Note: the PDK is modified. The flow below ran on IHP SG13G2 with a modified .lib file, in which the cells' delays, pin capacitances and power were randomly rescaled. The results are therefore not those of the original IHP SG13G2. The other PDK files (.lef, .gds, wire RC) are unchanged.

==> src/rtl/forward_ctrl.sv <==
// Operand forwarding and load-use stall control for a 5-stage pipeline.
// Optional stall counter: define FWD_PERF_CNT_EN to add the stall_count port.
module forward_ctrl #(
  parameter int unsigned REG_W    = 5,
  parameter int unsigned ZERO_REG = 31
) (
  input  logic             clk,
  input  logic             reset,
  input  logic             id_valid,
  input  logic [REG_W-1:0] id_rn,
  input  logic [REG_W-1:0] id_rm,
  input  logic [REG_W-1:0] id_rd,
  input  logic             id_regwrite,
  input  logic             id_memread,
  input  logic             flush,
  output logic             a_sel1,
  output logic             a_sel0,
  output logic             b_sel1,
  output logic             b_sel0,
  output logic             stall
`ifdef FWD_PERF_CNT_EN
  ,
  output logic [31:0]      stall_count
`endif
);

  localparam logic [REG_W-1:0] ZERO_RD = REG_W'(ZERO_REG);

  typedef struct packed {
    logic             valid;
    logic [REG_W-1:0] rd;
    logic             regwrite;
    logic             memread;
  } entry_t;

  entry_t ex_q;
  entry_t mem_q;

  // An entry produces src when it is a live writer of a non-zero register.
  function automatic logic hit(input entry_t e, input logic [REG_W-1:0] src);
    return e.valid && e.regwrite && (e.rd == src) && (e.rd != ZERO_RD);
  endfunction

  logic a_ex, a_mem, b_ex, b_mem;

  always_comb begin
    a_ex   = 1'b0;
    a_mem  = 1'b0;
    b_ex   = 1'b0;
    b_mem  = 1'b0;
    a_sel1 = 1'b0;
    a_sel0 = 1'b0;
    b_sel1 = 1'b0;
    b_sel0 = 1'b0;
    stall  = 1'b0;
    if (!reset && id_valid) begin
      a_ex   = hit(ex_q, id_rn);
      a_mem  = hit(mem_q, id_rn);
      b_ex   = hit(ex_q, id_rm);
      b_mem  = hit(mem_q, id_rm);
      // EX is the youngest producer, so it wins over MEM.
      a_sel1 = a_ex | a_mem;
      a_sel0 = a_ex;
      b_sel1 = b_ex | b_mem;
      b_sel0 = b_ex;
      stall  = !flush && ex_q.memread && (a_ex || b_ex);
    end
  end

  // Tracking pipeline: a stalled or flushed decode slot enters EX as a bubble.
  always_ff @(posedge clk or posedge reset) begin
    if (reset) begin
      ex_q  <= '0;
      mem_q <= '0;
    end else begin
      if (!stall && id_valid && !flush) begin
        ex_q.valid    <= 1'b1;
        ex_q.rd       <= id_rd;
        ex_q.regwrite <= id_regwrite;
        ex_q.memread  <= id_memread;
      end else begin
        ex_q <= '0;
      end
      mem_q <= ex_q;
    end
  end

`ifdef FWD_PERF_CNT_EN
  // Saturating count of stall cycles.
  always_ff @(posedge clk or posedge reset) begin
    if (reset) begin
      stall_count <= 32'd0;
    end else if (stall && (stall_count != 32'hFFFF_FFFF)) begin
      stall_count <= stall_count + 32'd1;
    end
  end
`endif

endmodule

==> config.mk <==
export PLATFORM = ihp-sg13g2
export DESIGN_NAME = forward_ctrl
export DESIGN_NICKNAME = d
export VERILOG_FILES = /design/src/rtl/forward_ctrl.sv
export SDC_FILE = /design/constraint.sdc
export NUM_CORES = 1
export LEC_CHECK = 0
export ABC_AREA = 1
export BUFFER_PORTS_ARGS = -buffer_cell sg13g2_buf_2
export CAP_MARGIN = 30
export CORE_AREA = 18 18 81 84
export CTS_BUF_LIST = sg13g2_buf_16
export DETAILED_ROUTE_END_ITERATION = 12
export DIE_AREA = 0 0 99 102
export GPL_ROUTABILITY_DRIVEN = 1
export LIB_FILES = /design/modified/sg13g2_stdcell_typ_1p20V_25C.lib
export PLACE_DENSITY = 0.71
export REMOVE_ABC_BUFFERS = 1
export SLEW_MARGIN = 15
export SYNTH_ARGS = -nofsm -noshare
export SYNTH_HDL_FRONTEND = slang
export SYNTH_SLANG_ARGS = --single-unit
==> constraint.sdc <==
create_clock -name clk -period 0.8 [get_ports clk]
set_input_delay 0.16 -clock clk [delete_from_list [all_inputs] [get_ports clk]]
set_output_delay 0.16 -clock clk [all_outputs]
set_load 0.01 [all_outputs]
==> ihp-sg13g2_excerpts/config.mk <==
# From ihp-sg13g2/config.mk (excerpt)
# The design's config.mk overrides what is set with ?=.
export DONT_USE_CELLS += \
sg13g2_lgcp_1 \
sg13g2_sighold \
sg13g2_slgcp_1 \
sg13g2_dfrbp_2
export IO_PLACER_V ?= Metal2
export IO_PLACER_H ?= Metal3
export CORE_MARGIN ?= 17.5
export PLACE_DENSITY ?= 0.65
export MIN_ROUTING_LAYER    ?= Metal2
export MAX_ROUTING_LAYER    ?= Metal5
==> ihp-sg13g2_excerpts/tech.lef <==
# From ihp-sg13g2/lef/sg13g2_tech.lef (excerpt)
LAYER Metal2
  TYPE ROUTING ;
  DIRECTION VERTICAL ;
  PITCH 0.48 ;
  WIDTH 0.20 ;
END Metal2
LAYER Metal3
  TYPE ROUTING ;
  DIRECTION HORIZONTAL ;
  PITCH 0.42 ;
  WIDTH 0.20 ;
END Metal3
LAYER Metal4
  TYPE ROUTING ;
  DIRECTION VERTICAL ;
  PITCH 0.48 ;
  WIDTH 0.20 ;
END Metal4
LAYER Metal5
  TYPE ROUTING ;
  DIRECTION HORIZONTAL ;
  PITCH 0.42 ;
  WIDTH 0.20 ;
END Metal5
# From ihp-sg13g2/lef/sg13g2_stdcell.lef (excerpt)
SITE CoreSite
  CLASS CORE ;
  SIZE 0.48 BY 3.78 ;
END CoreSite
==> ihp-sg13g2_excerpts/setRC.tcl <==
# From ihp-sg13g2/setRC.tcl (excerpt)
# Resistance in kohm and capacitance in pF, per um of wire. Final timing uses extracted values instead.
set_layer_rc -layer Metal2 -resistance 2.53519E-03 -capacitance 1.69121E-04
set_layer_rc -layer Metal3 -resistance 1.54329E-03 -capacitance 1.82832E-04
set_layer_rc -layer Metal4 -resistance 6.31424E-04 -capacitance 1.66454E-04
set_layer_rc -layer Metal5 -resistance 6.84051E-04 -capacitance 8.57431E-05
set_wire_rc -signal -resistance 2.07259E-03 -capacitance 1.73072E-04
set_wire_rc -clock -resistance 2.48603E-03 -capacitance 1.44812E-04
==> ihp-sg13g2_excerpts/modified/cells.lib <==
/* Modified .lib (not the original IHP SG13G2 values) */
/* An excerpt, not the whole library; the values are the modified ones that the flow read. Cells:
   for some kinds of gate, the type with the most instances after synthesis of run 1. Some cells of
   the worst setup path after layout of run 1 are included. Delay tables are given for some arcs of
   that path, cut to the rows and columns near its slews and loads. Further tables are examples,
   with their first few index points only. Everything else is left out. */
/* /design/modified/sg13g2_stdcell_typ_1p20V_25C.lib (modified) */
library (sg13g2_stdcell_typ_1p20V_25C) {
  delay_model : table_lookup;
  capacitive_load_unit (1,pf);
  leakage_power_unit : "1pW";
  time_unit : "1ns";
  voltage_unit : "1V";
  input_threshold_pct_fall : 50;
  input_threshold_pct_rise : 50;
  nom_voltage : 1.2;
  output_threshold_pct_fall : 50;
  output_threshold_pct_rise : 50;
  slew_lower_threshold_pct_fall : 20;
  slew_lower_threshold_pct_rise : 20;
  slew_upper_threshold_pct_fall : 80;
  slew_upper_threshold_pct_rise : 80;
  power_lut_template (POWER_7x7ds1) {
    variable_1 : input_transition_time;
    variable_2 : total_output_net_capacitance;
  }
  lu_table_template (TIMING_DELAY_7x7ds1) {
    variable_1 : input_net_transition;
    variable_2 : total_output_net_capacitance;
  }
  power_lut_template (passive_POWER_7x1ds1) {
    variable_1 : input_transition_time;
  }
  cell (sg13g2_a21oi_1) {
    area : 9.072;
    cell_leakage_power : 204.914;
    pin (Y) {
      direction : "output";
      function : "!((A1*A2)+B1)";
      timing () {
        related_pin : "A1";
        timing_sense : negative_unate;
        timing_type : combinational;
        cell_rise (TIMING_DELAY_7x7ds1) {
          index_1 ("0.0186, 0.0966");
          index_2 ("0.001, 0.0234");
          values ( \
            "0.0478484, 0.182277", \
            "0.0741008, 0.215385" \
          );
        }
      }
    }
    pin (A1) {
      direction : "input";
      capacitance : 0.00241114;
      rise_capacitance : 0.00238874;
      fall_capacitance : 0.00243354;
    }
    pin (A2) {
      direction : "input";
      capacitance : 0.00243959;
      rise_capacitance : 0.00247666;
      fall_capacitance : 0.00240253;
    }
    pin (B1) {
      direction : "input";
      capacitance : 0.00230263;
      rise_capacitance : 0.00235904;
      fall_capacitance : 0.00224623;
    }
  }
  cell (sg13g2_buf_2) {
    area : 9.072;
    pin (X) {
      direction : "output";
      function : "A";
      timing () {
        related_pin : "A";
        timing_sense : positive_unate;
        timing_type : combinational;
        cell_rise (TIMING_DELAY_7x7ds1) {
          index_1 ("0.0186, 0.0966");
          index_2 ("0.001, 0.0468");
          values ( \
            "0.0482187, 0.108534", \
            "0.0804172, 0.141662" \
          );
        }
      }
    }
    pin (A) {
      direction : "input";
      capacitance : 0.0024883;
      rise_capacitance : 0.00252985;
      fall_capacitance : 0.00244674;
    }
  }
  cell (sg13g2_dfrbpq_1) {
    area : 48.9888;
    cell_leakage_power : 832.141;
    pin (Q) {
      direction : "output";
      function : "IQ";
      timing () {
        related_pin : "CLK";
        timing_sense : non_unate;
        timing_type : rising_edge;
        cell_rise (TIMING_DELAY_7x7ds1) {
          index_1 ("0.0186, 0.0966");
          index_2 ("0.001, 0.0234");
          values ( \
            "0.137555, 0.194969", \
            "0.170617, 0.228538" \
          );
        }
      }
    }
    pin (CLK) {
      direction : "input";
      capacitance : 0.00213265;
      rise_capacitance : 0.0022864;
      fall_capacitance : 0.00195328;
      internal_power () {
        rise_power (passive_POWER_7x1ds1) {
          index_1 ("0.0186, 0.0966, 0.174");
          values ( \
            "0.00872697, 0.0084218, 0.00844265" \
          );
        }
      }
    }
    pin (D) {
      direction : "input";
      capacitance : 0.00109311;
      rise_capacitance : 0.00108534;
      fall_capacitance : 0.00110088;
    }
    pin (RESET_B) {
      direction : "input";
      capacitance : 0.00391673;
      rise_capacitance : 0.00392437;
      fall_capacitance : 0.00391035;
    }
    ff (IQ,IQN) {
      clear : "RESET_B'";
      clocked_on : "CLK";
      next_state : "D";
    }
  }
  cell (sg13g2_inv_1) {
    area : 5.4432;
    cell_leakage_power : 121.596;
    pin (Y) {
      direction : "output";
      function : "!(A)";
    }
    pin (A) {
      direction : "input";
      capacitance : 0.00240866;
      rise_capacitance : 0.00245213;
      fall_capacitance : 0.0023652;
    }
  }
  cell (sg13g2_inv_2) {
    area : 7.2576;
    pin (Y) {
      direction : "output";
      function : "!(A)";
      timing () {
        related_pin : "A";
        timing_sense : negative_unate;
        timing_type : combinational;
        cell_fall (TIMING_DELAY_7x7ds1) {
          index_1 ("0.0186, 0.0966");
          index_2 ("0.001, 0.0468, 0.078");
          values ( \
            "0.012631, 0.0523168, 0.0774939", \
            "0.0249792, 0.0855918, 0.113179" \
          );
        }
      }
    }
    pin (A) {
      direction : "input";
      capacitance : 0.0047669;
      rise_capacitance : 0.00485218;
      fall_capacitance : 0.00468161;
    }
  }
  cell (sg13g2_nand2_1) {
    area : 7.2576;
    cell_leakage_power : 168.178;
    pin (Y) {
      direction : "output";
      function : "!(A*B)";
    }
    pin (A) {
      direction : "input";
      capacitance : 0.0024819;
      rise_capacitance : 0.00251777;
      fall_capacitance : 0.00244603;
    }
    pin (B) {
      direction : "input";
      capacitance : 0.00256118;
      rise_capacitance : 0.00266259;
      fall_capacitance : 0.00245977;
    }
  }
  cell (sg13g2_nand2_2) {
    area : 10.8864;
    pin (Y) {
      direction : "output";
      function : "!(A*B)";
      timing () {
        related_pin : "B";
        timing_sense : negative_unate;
        timing_type : combinational;
        cell_fall (TIMING_DELAY_7x7ds1) {
          index_1 ("0.0186, 0.0966, 0.174");
          index_2 ("0.001, 0.0468");
          values ( \
            "0.034546, 0.137181", \
            "0.0590762, 0.175258", \
            "0.0728481, 0.207754" \
          );
        }
      }
    }
    pin (A) {
      direction : "input";
      capacitance : 0.00480879;
      rise_capacitance : 0.00488843;
      fall_capacitance : 0.00472917;
    }
    pin (B) {
      direction : "input";
      capacitance : 0.00491329;
      rise_capacitance : 0.00511899;
      fall_capacitance : 0.0047076;
    }
  }
  cell (sg13g2_nor2_1) {
    area : 7.2576;
    cell_leakage_power : 126.873;
    pin (Y) {
      direction : "output";
      function : "!(A+B)";
      internal_power () {
        related_pin : "B";
        rise_power (POWER_7x7ds1) {
          index_1 ("0.0186, 0.0966");
          index_2 ("0.001, 0.0234, 0.039");
          values ( \
            "0.00266232, 0.00316028, 0.00316326", \
            "0.00256289, 0.00285839, 0.00290072" \
          );
        }
      }
    }
    pin (A) {
      direction : "input";
      capacitance : 0.00240214;
      rise_capacitance : 0.00237962;
      fall_capacitance : 0.00242465;
    }
    pin (B) {
      direction : "input";
      capacitance : 0.00230606;
      rise_capacitance : 0.00236429;
      fall_capacitance : 0.00224782;
    }
  }
  cell (sg13g2_nor2_2) {
    area : 10.8864;
    pin (Y) {
      direction : "output";
      function : "!(A+B)";
      timing () {
        related_pin : "A";
        timing_sense : negative_unate;
        timing_type : combinational;
        cell_rise (TIMING_DELAY_7x7ds1) {
          index_1 ("0.0186, 0.0966, 0.174");
          index_2 ("0.001, 0.0234, 0.039");
          values ( \
            "0.0224549, 0.0605357, 0.0863892", \
            "0.035755, 0.0780319, 0.104339", \
            "0.0425165, 0.0916161, 0.119458" \
          );
        }
      }
      timing () {
        related_pin : "B";
        timing_sense : negative_unate;
        timing_type : combinational;
        cell_fall (TIMING_DELAY_7x7ds1) {
          index_1 ("0.0186, 0.0966, 0.174");
          index_2 ("0.001, 0.0234");
          values ( \
            "0.0112615, 0.0271379", \
            "0.022021, 0.0496184", \
            "0.0276916, 0.0643325" \
          );
        }
      }
    }
    pin (A) {
      direction : "input";
      capacitance : 0.00458462;
      rise_capacitance : 0.0045485;
      fall_capacitance : 0.00462074;
    }
    pin (B) {
      direction : "input";
      capacitance : 0.00442741;
      rise_capacitance : 0.00454338;
      fall_capacitance : 0.00431143;
    }
  }
  cell (sg13g2_xor2_1) {
    area : 14.5152;
    cell_leakage_power : 219.932;
    pin (X) {
      direction : "output";
      function : "(A^B)";
      timing () {
        related_pin : "A";
        timing_sense : non_unate;
        timing_type : combinational;
        cell_rise (TIMING_DELAY_7x7ds1) {
          index_1 ("0.0186, 0.0966, 0.174");
          index_2 ("0.001, 0.0234");
          values ( \
            "0.0399338, 0.129654", \
            "0.0593909, 0.152162", \
            "0.071298, 0.171108" \
          );
        }
      }
      internal_power () {
        related_pin : "B";
        rise_power (POWER_7x7ds1) {
          index_1 ("0.0186, 0.0966");
          index_2 ("0.001, 0.0234");
          values ( \
            "0.00905429, 0.00852078", \
            "0.00816635, 0.00809562" \
          );
        }
      }
    }
    pin (A) {
      direction : "input";
      capacitance : 0.00465367;
      rise_capacitance : 0.00470906;
      fall_capacitance : 0.00459827;
    }
    pin (B) {
      direction : "input";
      capacitance : 0.00415984;
      rise_capacitance : 0.00422558;
      fall_capacitance : 0.0040941;
    }
  }
}
(results with the modified .lib)
## Use of the excerpt's cells after synthesis of run 1

Instances and area:

| library cell | count | total area (um2) |
|---|---|---|
| inv_1 | 22 | 119.8 |
| nor2_1 | 21 | 152.4 |
| dfrbpq_1 | 15 | 734.8 |
| xor2_1 | 11 | 159.7 |
| nand2_1 | 8 | 58.1 |
| nor2_2 | 3 | 32.7 |
| a21oi_1 | 3 | 27.2 |
| inv_2 | 2 | 14.5 |
| nand2_2 | 1 | 10.9 |
| other types (8) | 25 | 264.9 |
| all cells | 111 | 1574.9 |

## Worst setup path after layout of run 1, arc by arc

Extracted parasitics: loads include the wires, and delays are computed at the effective capacitance, not at the whole load.

| launch | value |
|---|---|
| path kind | register -> output |
| clock arrival at the launching flip-flop | 0.1083 ns |

Arcs:

| library cell | arc | edges | input wire delay (ns) | input slew (ns) | output load (pF) | arc delay (ns) | arrival at the output (ns) |
|---|---|---|---|---|---|---|---|
| dfrbpq_1 | CLK->Q | rise->rise | 0.0000 | 0.0152 | 0.0074 | 0.1524 | 0.2607 |
| nand2_2 | B->Y | rise->fall | 0.0000 | 0.0353 | 0.0131 | 0.0677 | 0.3284 |
| nor2_2 | A->Y | fall->rise | 0.0002 | 0.0536 | 0.0082 | 0.0413 | 0.3699 |
| nand2_2 | B->Y | rise->fall | 0.0001 | 0.0300 | 0.0055 | 0.0484 | 0.4184 |
| nor2_2 | B->Y | fall->rise | 0.0000 | 0.0356 | 0.0055 | 0.0284 | 0.4468 |
| inv_2 | A->Y | rise->fall | 0.0000 | 0.0242 | 0.0053 | 0.0174 | 0.4643 |
| nor2_2 | A->Y | fall->rise | 0.0000 | 0.0110 | 0.0115 | 0.0388 | 0.5031 |
| nor2_2 | B->Y | rise->fall | 0.0001 | 0.0368 | 0.0082 | 0.0197 | 0.5229 |
| nor2b_2 | A->Y | fall->rise | 0.0001 | 0.0158 | 0.0090 | 0.0306 | 0.5536 |
| nor2b_2 | B_N->Y | rise->rise | 0.0001 | 0.0308 | 0.0031 | 0.0517 | 0.6054 |
| buf_2 | A->X | rise->rise | 0.0000 | 0.0182 | 0.0133 | 0.0642 | 0.6697 |

| at the end point | value |
|---|---|
| arrival | 0.6698 ns |
| required time | 0.6400 ns |
| path slack | -0.0298 ns |

(results with the modified .lib)
==> results.json, run 1 <==
{
  "crit_path_max_fanout": 3,
  "cts-hold-fix-buffers": 0,
  "setup_violations": 2,
  "period_share": 1.04,
  "cts_buffers": 5,
  "cpLargestDelayFamily": "simple AND/OR/NAND/NOR gates",
  "tns_ns": -0.0434,
  "post-place-ws_ns": 0.0104,
  "route.metal3.wl_um": 1390,
  "dpl_cell_area_um2": 1830,
  "port_buffers": 25,
  "max_freq_ghz": 1.21,
  "wl_metal2_um": 1500,
  "drv_slew": 0,
  "hp-class": "in2reg",
  "yosysSeqAreaShare": 0.467,
  "dp.cells": 138,
  "timing.final.ws_setup_ns": -0.0298,
  "skew_ns": 0.000692,
  "ys_types": 17,
  "powerDensity_nw_per_um2": 986,
  "num_antenna_cells": 0,
  "critPathRequiredTime_ns": 0.64,
  "power_mw": 2.18,
  "cts_buffer_depth": 2,
  "p_leak_nw": 162,
  "final_common_cell": "buf_2",
  "min_period_ns": 0.830,
  "drv_fanout": 0,
  "synth.cell_area_um2": 1570,
  "ant_nets": 0,
  "synth_seq_cells": 15,
  "drive_above_1_share": 0.450,
  "wl_per_cell_um": 19.9,
  "cts_htree_levels": 2,
  "die-area_um2": 10100,
  "clkSinkCount": 15,
  "die_h_um": 102,
  "drtPass1Iterations": 4,
  "drv_cap": 0,
  "yosysWarnings": 1,
  "drt-initial-drc-count": 28,
  "dr_total_vias": 782,
  "area_growth_pct": 40.1,
  "dp_hpwl_um": 2380,
  "grt_max_degree": 9,
  "netlist.top_cell.by_area": "dfrbpq_1",
  "syn_area_per_cell_um2": 14.2,
  "ir_drop_mv": 5.30,
  "final_cell_mix": "buf_2, inv_1, nor2_1, xor2_1, nor2_2",
  "rsz0062_at_grt": "yes",
  "path_common_cell": "nor2_2",
  "final_nets": 171,
  "clk_latency_ns": 0.11,
  "postRouteWirelength_um": 2970,
  "relSlewSlack": 0.944,
  "fin_area_um2": 2210,
  "gp_congestion": 0.550,
  "die_x_um": 99,
  "synth.area.top_cells": "dfrbpq_1, xor2_1, nor2_1, inv_1, nor3_1",
  "hold_violations": 0,
  "clk_pin_slew_ns": 0.02,
  "nWellTaps": 0,
  "row_count": 17,
  "vias_per_cell": 5.25,
  "worstSetupStartpointType": "flop",
  "worstMarginPinSlew_ns": 0.140,
  "worstPathCellList": "nand2_2 > nor2_2 > nand2_2 > nor2_2 > inv_2 > nor2_2 > nor2_2 > nor2b_2 > nor2b_2 > buf_2",
  "synth_top_area_frac": 0.467,
  "crit_path_end_kind": "primary output",
  "crit_path_max_incr_delay_ns": 0.15,
  "arrival_ns": 0.67,
  "cp.buffers_inverters": 2,
  "tritoncts": "done",
  "antenna_found_initial": 0,
  "holdWs_ns": 0.161,
  "cts-root-buf": "buf_16",
  "grt.total_usage": 0.0464,
  "wl_metal4_um": 79,
  "ios": 26,
  "coreArea_um2": 4010,
  "violations": "negative setup slack",
  "gr-total-overflow": 0,
  "worst_path_max_delay_cell": "dfrbpq_1",
  "syn_inst": 111,
  "start_util": 0.393,
  "fin_cells": 149,
  "grt_pass1_wl_um": 4880,
  "drc": 0,
  "grt_pass1_vias": 788,
  "status": "complete, but fails checks",
  "final_util": 0.550,
  "critPathKind": "reg2out"
}
## path summary, 6_finish.rpt
check,to,slack (ns),depth (start not counted),start
worst max-delay path,stall,-0.03,10,ex_q[7]
worst min-delay path,ex_q[1],0.16,3,id_regwrite
worst max register to register,ex_q[0],0.09,10,ex_q[3]
worst min register to register,mem_q[7],0.18,0,ex_q[7]
max in group asynchronous,ex_q[3],0.37,3,reset
min in group asynchronous,mem_q[5],0.34,2,reset
## cells by family (layout without fill, tap and decap cells)
logic type	count (synthesis)	in the layout	synth area share
compound gates	3	3	0.0173
xor+xnor	13	13	0.120
buf+inv	25	63	0.0922
flops	15	15	0.467
simple gates	55	55	0.304
## where the power goes
| group | internal, mW | switching [mW] |
|---|---|---|
| Clock | 0.947 | 0.237 |
| Combinational | 0.0821 | 0.0612 |
| Sequential | 0.835 | 0.0143 |
## state kept, by name (all words and copies together), names as in the netlist
| signal | cells |
|---|---|
| ex_q | 8 |
| mem_q | 7 |
## per-layer routing
metal   track usage  vias up  part of all wire
Metal4            0        0             0.027
Metal5            0        -                 0
Metal2        0.114      346              0.50
Metal3       0.0751       10              0.47
Metal1            -      426                 -
## worst min-delay path: stages
cell and delay [ns]:
buf_2 0.05, inv_1 0.02, nor3_1 0.02
## synth_stat cells, drive strengths merged
cell	count
a21oi	3
dfrbpq	15
inv	25
nand2	9
nand3	1
nor2	24
nor2b	6
nor3	11
nor4	4
xnor2	2
xor2	11
## cell type report
cell class / count / area [um2]
Clock buffer: 5 / 227
Clock inverter: 1 / 5.44
Inverter: 25 / 151
Multi-Input combinational cell: 71 / 766
Timing Repair Buffer: 32 / 310
Sequential cell: 15 / 748
Fill cell: 240 / 1800
## what timing repair did
item                       CTS  global route
gates resized for setup     15            12
gates cloned                 0             0
setup endpoints to repair    3             4
setup buffers                1             4
pin swaps                    5             5
No activity file was read; power rests on OpenSTA's default activity.
==> inputs of run 2 (changes only) <==
Settings changed: ABC_AREA 1 to unset, PLACE_DENSITY 0.71 to 0.66.
(results with the modified .lib)
==> results.json, run 2 <==
{
  "synth_comb_area_leader": "XOR/XNOR gates",
  "clk_pin_slew_ns": 0.02,
  "hp-class": "in2reg",
  "worstSetupStartpointType": "flop",
  "wl_per_cell_um": 21.3,
  "status": "complete, but fails checks",
  "cts_buffers": 5,
  "violations": "negative setup slack",
  "gr-total-overflow": 0,
  "final_nets": 146,
  "cts-hold-fix-buffers": 0,
  "fin_area_um2": 2000,
  "die-area_um2": 10100,
  "die_h_um": 102,
  "largest-register": "ex_q",
  "min-delay-start": "id_rd[2]",
  "arrival_ns": 0.79,
  "timing.final.ws_setup_ns": -0.153,
  "clkSinkCount": 15,
  "seqCellArea_um2": 744,
  "tns_ns": -1.29,
  "drc": 0,
  "coreArea_um2": 4010,
  "route.metal3.wl_um": 920,
  "critPathKind": "reg2out",
  "synth_seq_cells": 15,
  "crit_path_max_incr_delay_ns": 0.15,
  "synth.cell_area_um2": 1390,
  "gp_congestion": 0.471,
  "hold_violations": 0,
  "crit_path_max_fanout": 2,
  "multi_input_area_um2": 610,
  "ant_nets": 0,
  "ios": 26,
  "nWellTaps": 0,
  "drtPass1Iterations": 2,
  "syn_inst": 79,
  "r2r-start": "ex_q[2]",
  "vias_per_cell": 4.88,
  "period_share": 1.19,
  "setup_violations": 13,
  "cts_buffer_depth": 2,
  "drv_cap": 0,
  "worstPathCellList": "buf_1 > buf_1 > xnor2_1 > nand3_1 > nor4_1 > or2_1 > buf_2",
  "num_antenna_cells": 0,
  "cts-root-buf": "buf_16",
  "netlist.top_cell.by_area": "dfrbpq_1",
  "grt_max_degree": 9,
  "drive_above_1_share": 0.355,
  "grt_pass1_vias": 653,
  "die_x_um": 99,
  "worstMarginPinSlew_ns": 0.133,
  "cts_htree_levels": 2,
  "power_mw": 2.17,
  "muxShareOfSynthArea": 0,
  "drv_fanout": 0,
  "powerDensity_nw_per_um2": 1090,
  "postRouteWirelength_um": 2640,
  "final_cell_mix": "buf_2, xor2_1",
  "synth-compound-area-share": 0.0144,
  "grt.total_usage": 0.0417,
  "dp_hpwl_um": 2090,
  "yosys-top-cells-count": "dfrbpq_1, xor2_1, nor2_1, inv_1, xnor2_1",
  "skew_ns": 0.00109,
  "clk_latency_ns": 0.11,
  "ys_types": 16,
  "worst_path_max_delay_cell": "dfrbpq_1",
  "yosysWarnings": 1,
  "ir_drop_mv": 9.03,
  "drt-initial-drc-count": 54,
  "max_freq_ghz": 1.05,
  "final_common_cell": "buf_2",
  "largest_register_ffs": 8,
  "min_period_ns": 0.953,
  "dpl_cell_area_um2": 1680,
  "start_util": 0.346,
  "drv_slew": 0,
  "synth.area.top_cells": "dfrbpq_1, xor2_1, xnor2_1, nor2_1, inv_1",
  "wl_metal4_um": 45,
  "relSlewSlack": 0.947,
  "synth_xor_area_frac": 0.209,
  "synth_top_area_frac": 0.530,
  "grt_pass1_wl_um": 4200,
  "p_leak_nw": 180,
  "path_common_cell": "buf_1",
  "rsz0062_at_grt": "yes",
  "crit_path_end_kind": "primary output",
  "n_fill_cell": 224,
  "port_buffers": 25,
  "synth_most_common_cell": "dfrbpq_1",
  "cpLargestDelayFamily": "simple AND/OR/NAND/NOR gates",
  "wl_metal2_um": 1670,
  "row_count": 17,
  "area_growth_pct": 44.2,
  "syn_area_per_cell_um2": 17.5,
  "yosysSeqAreaShare": 0.530,
  "synth_simple_gate_area_share": 0.200,
  "tritoncts": "done",
  "startpoint": "mem_q[6]",
  "critPathRequiredTime_ns": 0.64,
  "antenna_found_initial": 0,
  "biggestRegsByFlops": "ex_q x8, mem_q x7",
  "dominantRegCellSynth": "dfrbpq_1",
  "dr_total_vias": 605,
  "cp.buffers_inverters": 3,
  "ff2ff_setup_slack_ns": -0.09
}
run 2: cell types whose count changed after synthesis, sizes merged, moves of 3 or more:
cell   change
inv       -16
nor2      -13
nor3       -8
nand2      -7
nand4      +4
nor2b      -4
xnor2      +4
a21oi      -3
and2       +3
xor2       +3
run 2: power by group:
part	switching (mW)	internal, mW	total, mW
sequential	0.0106	0.834	0.844
combinational	0.0600	0.0882	0.148
clock	0.230	0.947	1.18
total	0.301	1.87	2.17
run 2: per-layer routing:
metal / GRT usage / up-vias / part of all wire
Metal1: - / 354 / -
Metal2: 0.118 / 241 / 0.63
Metal3: 0.0550 / 10 / 0.35
Metal4: 0 / 0 / 0.017
Metal5: 0 / - / 0
run 2: cells by family after synthesis:
kind of cell | Yosys count
and+or+nand+nor | 32
xor gates and xnor gates | 20
DFF | 15
buffers and inverters | 10
AOI/OAI and AO/OA | 2
run 2: worst reg2reg max path, stage by stage (launching register included):
cell and delay [ns]:
dfrbpq_2 0.16, buf_4 0.06, buf_8 0.06, xor2_1 0.06, nor3_2 0.06, a22oi_1 0.10
buf_1 0.08, o21ai_1 0.08, buf_2 0.11, inv_1 0.02
run 2: area by class of cell:
class                      instances  share of cell area
timing repair buffer              40               0.182
clock inverter                     1             0.00272
clock buffer                       5               0.113
inverter                           9              0.0245
sequential                        15               0.372
multi-input combinational         54               0.305
run 2: path summary, 6_finish.rpt:
check	to	cells past startpoint
max	a_sel1	7
min	ex_q[4]	3
max reg2reg	ex_q[7]	9
min reg2reg	mem_q[1]	0
max in group asynchronous	ex_q[3]	3
min in group asynchronous	mem_q[4]	2
run 2: repair_timing:
action / in CTS / in global routing
pin swaps: 14 / 12
resized for setup: 5 / 6
setup buffers: 3 / 4
endpoints found under the setup margin: 13 / 13
run 2: per-stage QoR:
step	cells	setup slack, ns	utilization	hold slack, ns
3_3_place_gp	113	-0.0226	0.418	0.170
5_1_grt	124	-0.198	0.499	0.153
2_1_floorplan	78	0.0652	-	0.166
6_report	124	-0.153	0.499	0.158
4_1_cts	121	-0.133	0.483	0.153
3_5_place_dp	113	-0.0464	0.418	0.169
